`config.mk`:
```
export PLATFORM = asap7
export DESIGN_NAME = i2c_msg_scheduler
export DESIGN_NICKNAME = d
export VERILOG_FILES = /design/src/rtl/i2c_sched_pkg.sv /design/src/rtl/i2c_msg_scheduler_rr_pick.sv /design/src/rtl/i2c_msg_scheduler.sv
export SDC_FILE = /design/constraint.sdc
export NUM_CORES = 1
export LEC_CHECK = 0
export ABC_AREA = 1
export ABC_CLOCK_PERIOD_IN_PS = 600
export BUFFER_PORTS_ARGS = -buffer_cell BUFx2_ASAP7_75t_R
export CAP_MARGIN = 20
export CORE_MARGIN = 1.2
export CORE_UTILIZATION = 53
export CORNER = WC
export CTS_BUF_LIST = BUFx4_ASAP7_75t_R BUFx8_ASAP7_75t_R
export DETAILED_ROUTE_END_ITERATION = 8
export PLACE_DENSITY = 0.84
export SETUP_SLACK_MARGIN = 40.0
export SYNTH_ARGS = -nofsm -noshare
export SYNTH_HDL_FRONTEND = slang
export SYNTH_SLANG_ARGS = --single-unit
```
`constraint.sdc`:
```
# times in ps, capacitances in fF
create_clock -name clk -period 600 [get_ports clk]
set_input_delay 150 -clock clk [delete_from_list [all_inputs] [get_ports clk]]
set_output_delay 150 -clock clk [all_outputs]
set_load 1 [all_outputs]
```
`src/rtl/i2c_sched_pkg.sv`:
```
// ---------------------------------------------------------------------------
// i2c_sched_pkg
// Shared types and defaults for the I2C message scheduler.
//   sched_state_t       : scheduler FSM states (IDLE, WAIT_DONE, GAP)
//   DEF_GAP_CYCLES      : default guard gap after a transaction (3 ms @ 100 MHz)
//   DEF_TIMEOUT_CYCLES  : default wait limit for i2c_done (100 ms @ 100 MHz)
//   cnt_width()         : width of the shared WAIT_DONE/GAP cycle counter
// ---------------------------------------------------------------------------
package i2c_sched_pkg;

    typedef enum logic [1:0] {
        IDLE      = 2'd0,
        WAIT_DONE = 2'd1,
        GAP       = 2'd2
    } sched_state_t;

    localparam int unsigned DEF_GAP_CYCLES     = 300_000;
    localparam int unsigned DEF_TIMEOUT_CYCLES = 10_000_000;

    // One counter serves both waiting states, so it must hold the larger limit.
    function automatic int unsigned cnt_width(input int unsigned gap_cycles,
                                              input int unsigned timeout_cycles);
        int unsigned max_cycles;
        max_cycles = (gap_cycles > timeout_cycles) ? gap_cycles : timeout_cycles;
        return $clog2(max_cycles + 1);
    endfunction

endpackage

```
`src/rtl/i2c_msg_scheduler_rr_pick.sv`:
```
// ---------------------------------------------------------------------------
// rr_pick
// Combinational round-robin arbiter: finds the first set bit of `pending`
// starting at index `ptr` and wrapping modulo NUM_REQ.
//   pending : request vector (NUM_REQ bits)
//   ptr     : highest-priority index for this search
//   valid   : at least one pending bit is set
//   winner  : index of the selected requester (0 when !valid)
// ---------------------------------------------------------------------------
module rr_pick #(
    parameter  int unsigned NUM_REQ = 3,
    localparam int unsigned IDX_W   = $clog2(NUM_REQ)
) (
    input  logic [NUM_REQ-1:0] pending,
    input  logic [IDX_W-1:0]   ptr,
    output logic               valid,
    output logic [IDX_W-1:0]   winner
);

    always_comb begin
        int idx;
        // NOTE: every output of a combinational block gets a default first,
        // so no path through the block can leave it unassigned (no latch).
        valid  = 1'b0;
        winner = '0;
        idx    = 0;
        for (int k = 0; k < int'(NUM_REQ); k++) begin
            // ptr + k is below 2*NUM_REQ, so one conditional subtract wraps it.
            idx = int'(ptr) + k;
            if (idx >= int'(NUM_REQ)) begin
                idx = idx - int'(NUM_REQ);
            end
            if (!valid && pending[idx[IDX_W-1:0]]) begin
                valid  = 1'b1;
                winner = idx[IDX_W-1:0];
            end
        end
    end

endmodule

```
`src/rtl/i2c_msg_scheduler.sv`:
```
// ---------------------------------------------------------------------------
// i2c_msg_scheduler
// Shares one I2C display master among NUM_REQ message sources. Request pulses
// and payloads are latched, granted round-robin one at a time, and each
// transaction is followed by a guard gap of GAP_CYCLES idle cycles.
//   clk, rst_n  : clock, asynchronous active-low reset
//   req         : per-requester 1-clk request pulse
//   req_data    : payloads, slice i belongs to req[i]
//   i2c_done    : master completion pulse (ignored outside WAIT_DONE)
//   err_clr     : clears timeout_err (a coincident new timeout wins)
//   i2c_start   : 1-clk launch pulse to the master
//   i2c_data    : granted payload, held until the next grant
//   i2c_src     : granted requester index, held until the next grant
//   busy        : FSM not in IDLE
//   pending     : latched, not-yet-issued requests
//   served      : 1-clk pulse for the requester whose transaction ended
//   timeout_err : sticky flag, set when i2c_done never arrived
// ---------------------------------------------------------------------------
module i2c_msg_scheduler
    import i2c_sched_pkg::*;
#(
    parameter  int unsigned NUM_REQ        = 3,
    parameter  int unsigned DATA_W         = 8,
    parameter  int unsigned GAP_CYCLES     = DEF_GAP_CYCLES,
    parameter  int unsigned TIMEOUT_CYCLES = DEF_TIMEOUT_CYCLES,
    localparam int unsigned IDX_W          = $clog2(NUM_REQ)
) (
    input  logic                      clk,
    input  logic                      rst_n,
    input  logic [NUM_REQ-1:0]        req,
    input  logic [NUM_REQ*DATA_W-1:0] req_data,
    input  logic                      i2c_done,
    input  logic                      err_clr,
    output logic                      i2c_start,
    output logic [DATA_W-1:0]         i2c_data,
    output logic [IDX_W-1:0]          i2c_src,
    output logic                      busy,
    output logic [NUM_REQ-1:0]        pending,
    output logic [NUM_REQ-1:0]        served,
    output logic                      timeout_err
);

    localparam int unsigned CNT_W = cnt_width(GAP_CYCLES, TIMEOUT_CYCLES);

    sched_state_t      state;
    sched_state_t      state_nxt;
    logic [CNT_W-1:0]  cnt;
    logic [IDX_W-1:0]  ptr;
    logic [IDX_W-1:0]  pick_idx;
    logic              pick_valid;
    logic              cnt_at_tmo;
    logic              cnt_at_gap;
    logic              grant;
    logic              txn_end;
    logic              tmo_hit;
    logic [DATA_W-1:0] payload [NUM_REQ];

    rr_pick #(
        .NUM_REQ (NUM_REQ)
    ) u_rr_pick (
        .pending (pending),
        .ptr     (ptr),
        .valid   (pick_valid),
        .winner  (pick_idx)
    );

    assign cnt_at_tmo = (cnt == CNT_W'(TIMEOUT_CYCLES - 1));
    assign cnt_at_gap = (cnt == CNT_W'(GAP_CYCLES - 1));

    // ---------------- state register ----------------
    always_ff @(posedge clk or negedge rst_n) begin
        // NOTE: clocked state uses non-blocking assignments so every register
        // samples pre-edge values regardless of block evaluation order.
        if (!rst_n) begin
            state <= IDLE;
        end else begin
            state <= state_nxt;
        end
    end

    // ---------------- next-state logic ----------------
    always_comb begin
        state_nxt = state;
        case (state)
            IDLE:      if (pick_valid)             state_nxt = WAIT_DONE;
            WAIT_DONE: if (i2c_done || cnt_at_tmo) state_nxt = GAP;
            GAP:       if (cnt_at_gap)             state_nxt = IDLE;
            default:                               state_nxt = IDLE;
        endcase
    end

    // ---------------- output / event decode ----------------
    always_comb begin
        grant   = 1'b0;
        txn_end = 1'b0;
        tmo_hit = 1'b0;
        busy    = (state != IDLE);
        case (state)
            IDLE:      grant = pick_valid;
            WAIT_DONE: begin
                txn_end = i2c_done || cnt_at_tmo;
                // done in the final cycle still counts as a clean completion
                tmo_hit = cnt_at_tmo && !i2c_done;
            end
            default: ;
        endcase
    end

    // Shared cycle counter: zero on every state entry, idle in IDLE.
    always_ff @(posedge clk or negedge rst_n) begin
        if (!rst_n) begin
            cnt <= '0;
        end else if ((state_nxt != state) || (state == IDLE)) begin
            cnt <= '0;
        end else begin
            cnt <= cnt + 1'b1;
        end
    end

    // Request capture and round-robin pointer. The set is written after the
    // grant clear so a request arriving on its own grant edge stays pending.
    always_ff @(posedge clk or negedge rst_n) begin
        if (!rst_n) begin
            pending <= '0;
            ptr     <= '0;
            // NOTE: the payload array is cleared on reset as well, so a
            // grant can never expose stale data from before the reset.
            for (int i = 0; i < int'(NUM_REQ); i++) begin
                payload[i] <= '0;
            end
        end else begin
            if (grant) begin
                pending[pick_idx] <= 1'b0;
                ptr <= (pick_idx == IDX_W'(NUM_REQ - 1)) ? '0 : pick_idx + 1'b1;
            end
            for (int i = 0; i < int'(NUM_REQ); i++) begin
                if (req[i]) begin
                    pending[i] <= 1'b1;
                    payload[i] <= req_data[i*DATA_W +: DATA_W];
                end
            end
        end
    end

    // Master-facing registers and status flags.
    always_ff @(posedge clk or negedge rst_n) begin
        if (!rst_n) begin
            i2c_start   <= 1'b0;
            i2c_data    <= '0;
            i2c_src     <= '0;
            served      <= '0;
            timeout_err <= 1'b0;
        end else begin
            i2c_start <= grant;
            served    <= '0;
            if (grant) begin
                i2c_data <= payload[pick_idx];
                i2c_src  <= pick_idx;
            end
            if (txn_end) begin
                served[i2c_src] <= 1'b1;
            end
            if (tmo_hit) begin
                timeout_err <= 1'b1;
            end else if (err_clr) begin
                timeout_err <= 1'b0;
            end
        end
    end

endmodule

```
==> flow_summary.toml, run 1 <==
[timing]
finalSetupViolCount = 0
period_share_pct = 90.0
rsz0062_at_grt = "false"
fin_worst_skew_ps = 6.13
finalMaxSlewViolations = 0
slew_headroom_pct = 22.7
finalHoldViolCount = 0
fin_setup_tns_ps = 0
post-route-min-period_ps = 540
max_freq_mhz = 1850
tightest_slew_ps = 247

[logic_synthesis]
synth-async-reset-ratio_pct = 100
netlist_area_um2 = 58.4
synthTopCellsByArea = "DFFASRHQNx1 (45%), NOR2x1 (11%), NOR3x1 (6.6%)"
synth.top_cell.area_share_pct = 44.8
yosysSeqAreaShare_pct = 44.8
yosysUniqueCellTypes = 38
avgSynthCellArea_um2 = 0.147
synth_seq_cells = 69
ys.flop_type = "DFFASRHQNx1"
synth_cells = 397
synthTopCellsByCount = "NOR2x1 (71), DFFASRHQNx1 (69), INVx1 (54)"
yosys.area.top_type = "DFFASRHQNx1"
yosysWarnings = 1
yosysMostFrequentCell = "NOR2x1"

[routing]
num_vias = 3678
dr.pass1.iters = 4
viasPerCell = 6.19
ant_nets = 0
drcViolationCount = 0
wire_per_inst_um = 1.64
totalWireLength_um = 976
drtIter0Drc = 107

[critical_path]
critical_path_class = "flop to flop"
crit_path_start_kind = "flop"
cp.arrival_ps = 603
crit_required_ps = 663
critPathMaxFanout = 9
endpoint_kind = "flop"

[layout]
stdcell_count = 594
nets = 545
area_delta_synth_final_pct = 15.0
drive_gt1_share_pct = 20.5
post-route-util_pct = 62.8
antenna_cells = 0

[pwr]
power_uw = 161
p_sw_share_pct = 30.2
p_seq_share_pct = 47.8
power-per-cell-area_nw_per_um2 = 2400
power_frac_comb_pct = 9.9
vdd_drop_max_uv = 1430
p_switching_uw = 48.7
power.leakage_nw = 701
power_frac_clock_pct = 42.3
intPower_uw = 112

[clock_tree]
clock_latency_ps = 92
cts_sinks = 69
cts.path.max_buffers = 2
htreeDepth = 3
cts-root-buf = "BUFx4"
clkTransAtPathRegs_ps = 33
cts_hold_buf = 0
cts_made_buffers = 9
cts_resized = 0
cts_tree = "built"
post_cts.repair.setup_buffers = 0

[placed_design]
portBuffers = 49
routabilityCongestion = 0.585
placed_cells = 579
hpwl_um = 752

[grt]
grt_pass1_vias = 3547
grt_max_degree = 53
grt_pass1_wl_um = 1650
grt-ovfl-total = 0
gr-usage-all-layers_pct = 7.62

[floorplan]
die_w_um = 12.9
die-area_um2 = 166
std_cell_rows = 38
chipHeight_um = 12.9
start_util_pct = 54.6
coreArea_um2 = 107
num_io_pins = 50

[run_status]
status = "finished clean"

[run]
cap_violations = 0

[hold_path]
hp-class = "input pin to flop"
==> critical path, stage by stage (launching register included) <==
cell         delay [ps]
DFFASRHQNx1         146
BUFx2                66
NAND2x1              20
AOI21x1              26
INVx1                25
NAND2x1              24
NOR2x1               21
AOI21x1              75
NAND2x2              44
NAND2x2              29
AO21x2               34
==> cells by family (layout without fill, tap and decap cells) <==
| family | Yosys count | count (layout) | share of synthesized area (%) |
|---|---|---|---|
| and+or+nand+nor | 168 | 168 | 30.2 |
| AOI/OAI and AO/OA | 72 | 72 | 13.3 |
| other | 1 | 69 | 0.0749 |
| buffers and inverters | 77 | 130 | 8.94 |
| DFF | 69 | 69 | 44.8 |
| xor gates and xnor gates | 10 | 10 | 2.75 |
==> cell type report <==
cell class                      count  area, um2
Inverter                           59       3.09
Clock buffer                       11       1.27
Tap cell                           76       2.22
Clock inverter                      4      0.277
Multi-Input combinational cell    250       26.9
Fill cell                         537       39.8
Timing Repair Buffer               56       4.14
Tie cell                           69       3.02
Sequential cell                    69       26.2
==> layout by cell type (no fill, tap or decap), types with 13 or more instances in the layout <==
cell          n
TIEHIx1      69
NOR3x1       24
NAND2x1      24
NOR2x1       71
DFFASRHQNx1  69
AOI21x1      25
AO21x1       26
AND3x1       13
BUFx2        54
INVx1        54
OAI21x1      15
==> metrics by stage <==
step | worst slack (ps) | hold slack, ps | cell area, um2
2_1_floorplan | 126 | 88.9 | 61.3
3_3_place_gp | 77.2 | 94.1 | 65.6
3_5_place_dp | 70.2 | 94.3 | 65.6
4_1_cts | 62.9 | 82.1 | 67.1
5_1_grt | 40.4 | 76.3 | 67.1
6_report | 59.9 | 82.8 | 67.1
==> flip-flops by register name, summed over array words and instances (netlist names) <==
register     count
served           3
i2c_start        1
i2c_data         8
timeout_err      1
cnt             24
payload         24
state            2
i2c_src          1
ptr              2
pending          3
==> routing by layer <==
metal | GRT usage [%] | vias to the layer above | part of all wire (%) | wire length (um)
M1 | - | 1428 | - | -
M2 | 18.7 | 2012 | 40 | 388
M3 | 13.5 | 196 | 46 | 448
M4 | 2.95 | 42 | 10 | 99
M5 | 2.64 | 0 | 4.0 | 39
M6 | 0 | 0 | 0 | 0
M7 | 0 | - | 0 | 0
==> worst paths after layout <==
check,startpoint,endpoint,slack [ps],depth (start not counted)
hold reg to reg,i2c_src[1],served[2],93,1
hold / removal,req_data[11],payload[11],83,2
max in group asynchronous,rst_n,payload[16],350,2
min in group asynchronous,rst_n,cnt[15],98,1
setup reg to reg,ptr[0],pending[1],60,10
setup / recovery,ptr[0],pending[1],60,10
==> power by group through the flow <==
stage               clock network [mW]  logic [mW]  registers (mW)
global placement                     0      0.0157          0.0789
floorplan                            0      0.0110          0.0785
global route                    0.0730      0.0171          0.0772
finish                          0.0681      0.0160          0.0770
detailed placement                   0      0.0159          0.0790
CTS                             0.0685      0.0159          0.0771
Power figures use the tool's default switching activity.
==> run 2: changes to the inputs <==
--- a/config.mk
+++ b/config.mk
@@ -9,7 +9,6 @@
 export ABC_CLOCK_PERIOD_IN_PS = 600
 export BUFFER_PORTS_ARGS = -buffer_cell BUFx2_ASAP7_75t_R
 export CAP_MARGIN = 20
-export CORE_MARGIN = 1.2
 export CORE_UTILIZATION = 53
 export CORNER = WC
 export CTS_BUF_LIST = BUFx4_ASAP7_75t_R BUFx8_ASAP7_75t_R
==> flow_summary.toml, run 2 (synthesized netlist as in run 1, its figures left out) <==
[grt]
grt_pass1_vias = 3443
grt_max_degree = 37
grt-ovfl-total = 0
grt_pass1_wl_um = 1610
gr-usage-all-layers_pct = 8.15

[critical_path]
r2r-start = "ptr[1]"
worstSetupStartpoint = "ptr[1]"
cp_slowest_stage_delay_ps = 95
endpoint_kind = "flop"
timing.critical_path.slowest_stage_cell = "DFFASRHQNx1"
critPathMaxFanout = 9
worstReg2RegEnd = "pending[1]"
cp.arrival_ps = 591
r2r_slack_ps = 70
ff2ff_path_depth = 11
path_cells = "BUFx2 > CKINVDCx16 > NAND2x2 > NAND2x2 > NOR2x1 > NOR2x1 > NOR2x1 > AOI21x1 > NAND2x2 > NAND2x2 > AO21x2"
critical_path_class = "flop to flop"
crit_required_ps = 661
crit_path_start_kind = "flop"
critPathMostFrequentCell = "NAND2x2"

[routing]
ant_nets = 0
drcViolationCount = 0
totalWireLength_um = 967
wire_per_inst_um = 1.63
num_vias = 3671
dr.pass1.iters = 4
drtIter0Drc = 104
viasPerCell = 6.18

[clock_tree]
post_cts.repair.setup_buffers = 0
cts_resized = 0
htreeDepth = 3
cts-root-buf = "BUFx4"
clock_latency_ps = 91
cts_tree = "built"
cts_made_buffers = 9
cts_hold_buf = 0
clkTransAtPathRegs_ps = 31
cts.path.max_buffers = 2
cts_sinks = 69

[layout]
antenna_cells = 0
fillers = 549
area_delta_synth_final_pct = 15.0
layout_common_cells = "NOR2x1 (71), DFFASRHQNx1 (69), TIEHIx1 (69)"
multi_input_area_um2 = 26.9
drive_gt1_share_pct = 20.5
nets = 545
seqCellArea_um2 = 26.2
mostFrequentLayoutCell = "NOR2x1"
reg_top3 = "cnt: 24 flops, payload: 24 flops, i2c_data: 8 flops"

[floorplan]
num_io_pins = 50
std_cell_rows = 38
die_w_um = 12.5
die-area_um2 = 156
chipHeight_um = 12.5
start_util_pct = 54.6
coreArea_um2 = 107

[run]
cap_violations = 0

[pwr]
vdd_drop_max_uv = 1310
power.leakage_nw = 701
power_uw = 160
power-per-cell-area_nw_per_um2 = 2380

[timing]
fin_setup_tns_ps = 0
finalMaxSlewViolations = 0
slew_headroom_pct = 45.4
rsz0062_at_grt = "false"
post-route-min-period_ps = 530
finalHoldViolCount = 0
max_freq_mhz = 1890
finalSetupViolCount = 0
period_share_pct = 88.4
fin_worst_skew_ps = 6.58
tightest_slew_ps = 175

[placed_design]
hpwl_um = 761
routabilityCongestion = 0.557
portBuffers = 49

[run_status]
status = "finished clean"

[hold_path]
hp-class = "input pin to asynchronous set/reset pin"
==> run 2: metal layers <==
layer	track usage, %	up-vias	wire length [um]
M7	0	-	0
M6	0	0	0
M5	2.95	0	43
M4	2.51	44	99
M3	15.2	200	462
M2	19.6	1999	363
M1	-	1428	-
==> run 2: how the worst max path moves through the flow <==
stage               slack, ps    endpoint
global placement           89  pending[1]
detailed placement         76  pending[1]
floorplan                 126  pending[1]
global route               51  pending[1]
CTS                        71  pending[1]
finish                     70  pending[1]
==> run 2: layout make-up <==
type                    instances  area share, %
repair buffers                 56           6.19
multi-input cells             250           40.2
clock inverters                 2          0.174
tie cells                      69           4.50
clock buffers                  13           2.09
flip-flops and latches         69           39.0
well taps                      76           3.30
inverters                      59           4.61
==> run 2: stage by stage <==
stage / cell area [um2] / cells / utilization, % / worst slack (ps) / hold slack, ps
after floorplan: 61.3 / 465 / - / 126 / 88.9
after global placement: 65.6 / 579 / 61.3 / 88.7 / 92.6
after detailed placement: 65.6 / 579 / 61.3 / 76.4 / 93.3
after CTS: 67.1 / 594 / 62.7 / 71.1 / 78.6
after global routing: 67.1 / 594 / 62.7 / 50.6 / 76.5
final: 67.1 / 594 / 62.7 / 69.6 / 77.2
==> run 2: where the power goes <==
| group | internal [mW] | switching (mW) | total (mW) |
|---|---|---|---|
| sequential | 0.0738 | 0.00314 | 0.0771 |
| clock | 0.0330 | 0.0338 | 0.0668 |
| combinational | 0.00630 | 0.00918 | 0.0160 |
| total | 0.113 | 0.0461 | 0.160 |
==> run 2: critical path, delay by kind of cell, from the launching register on <==
| kind | cells | cell delay, ps |
|---|---|---|
| compound gates | 2 | 111 |
| buf+inv | 2 | 85 |
| simple gates | 7 | 206 |
| flops | 1 | 95 |
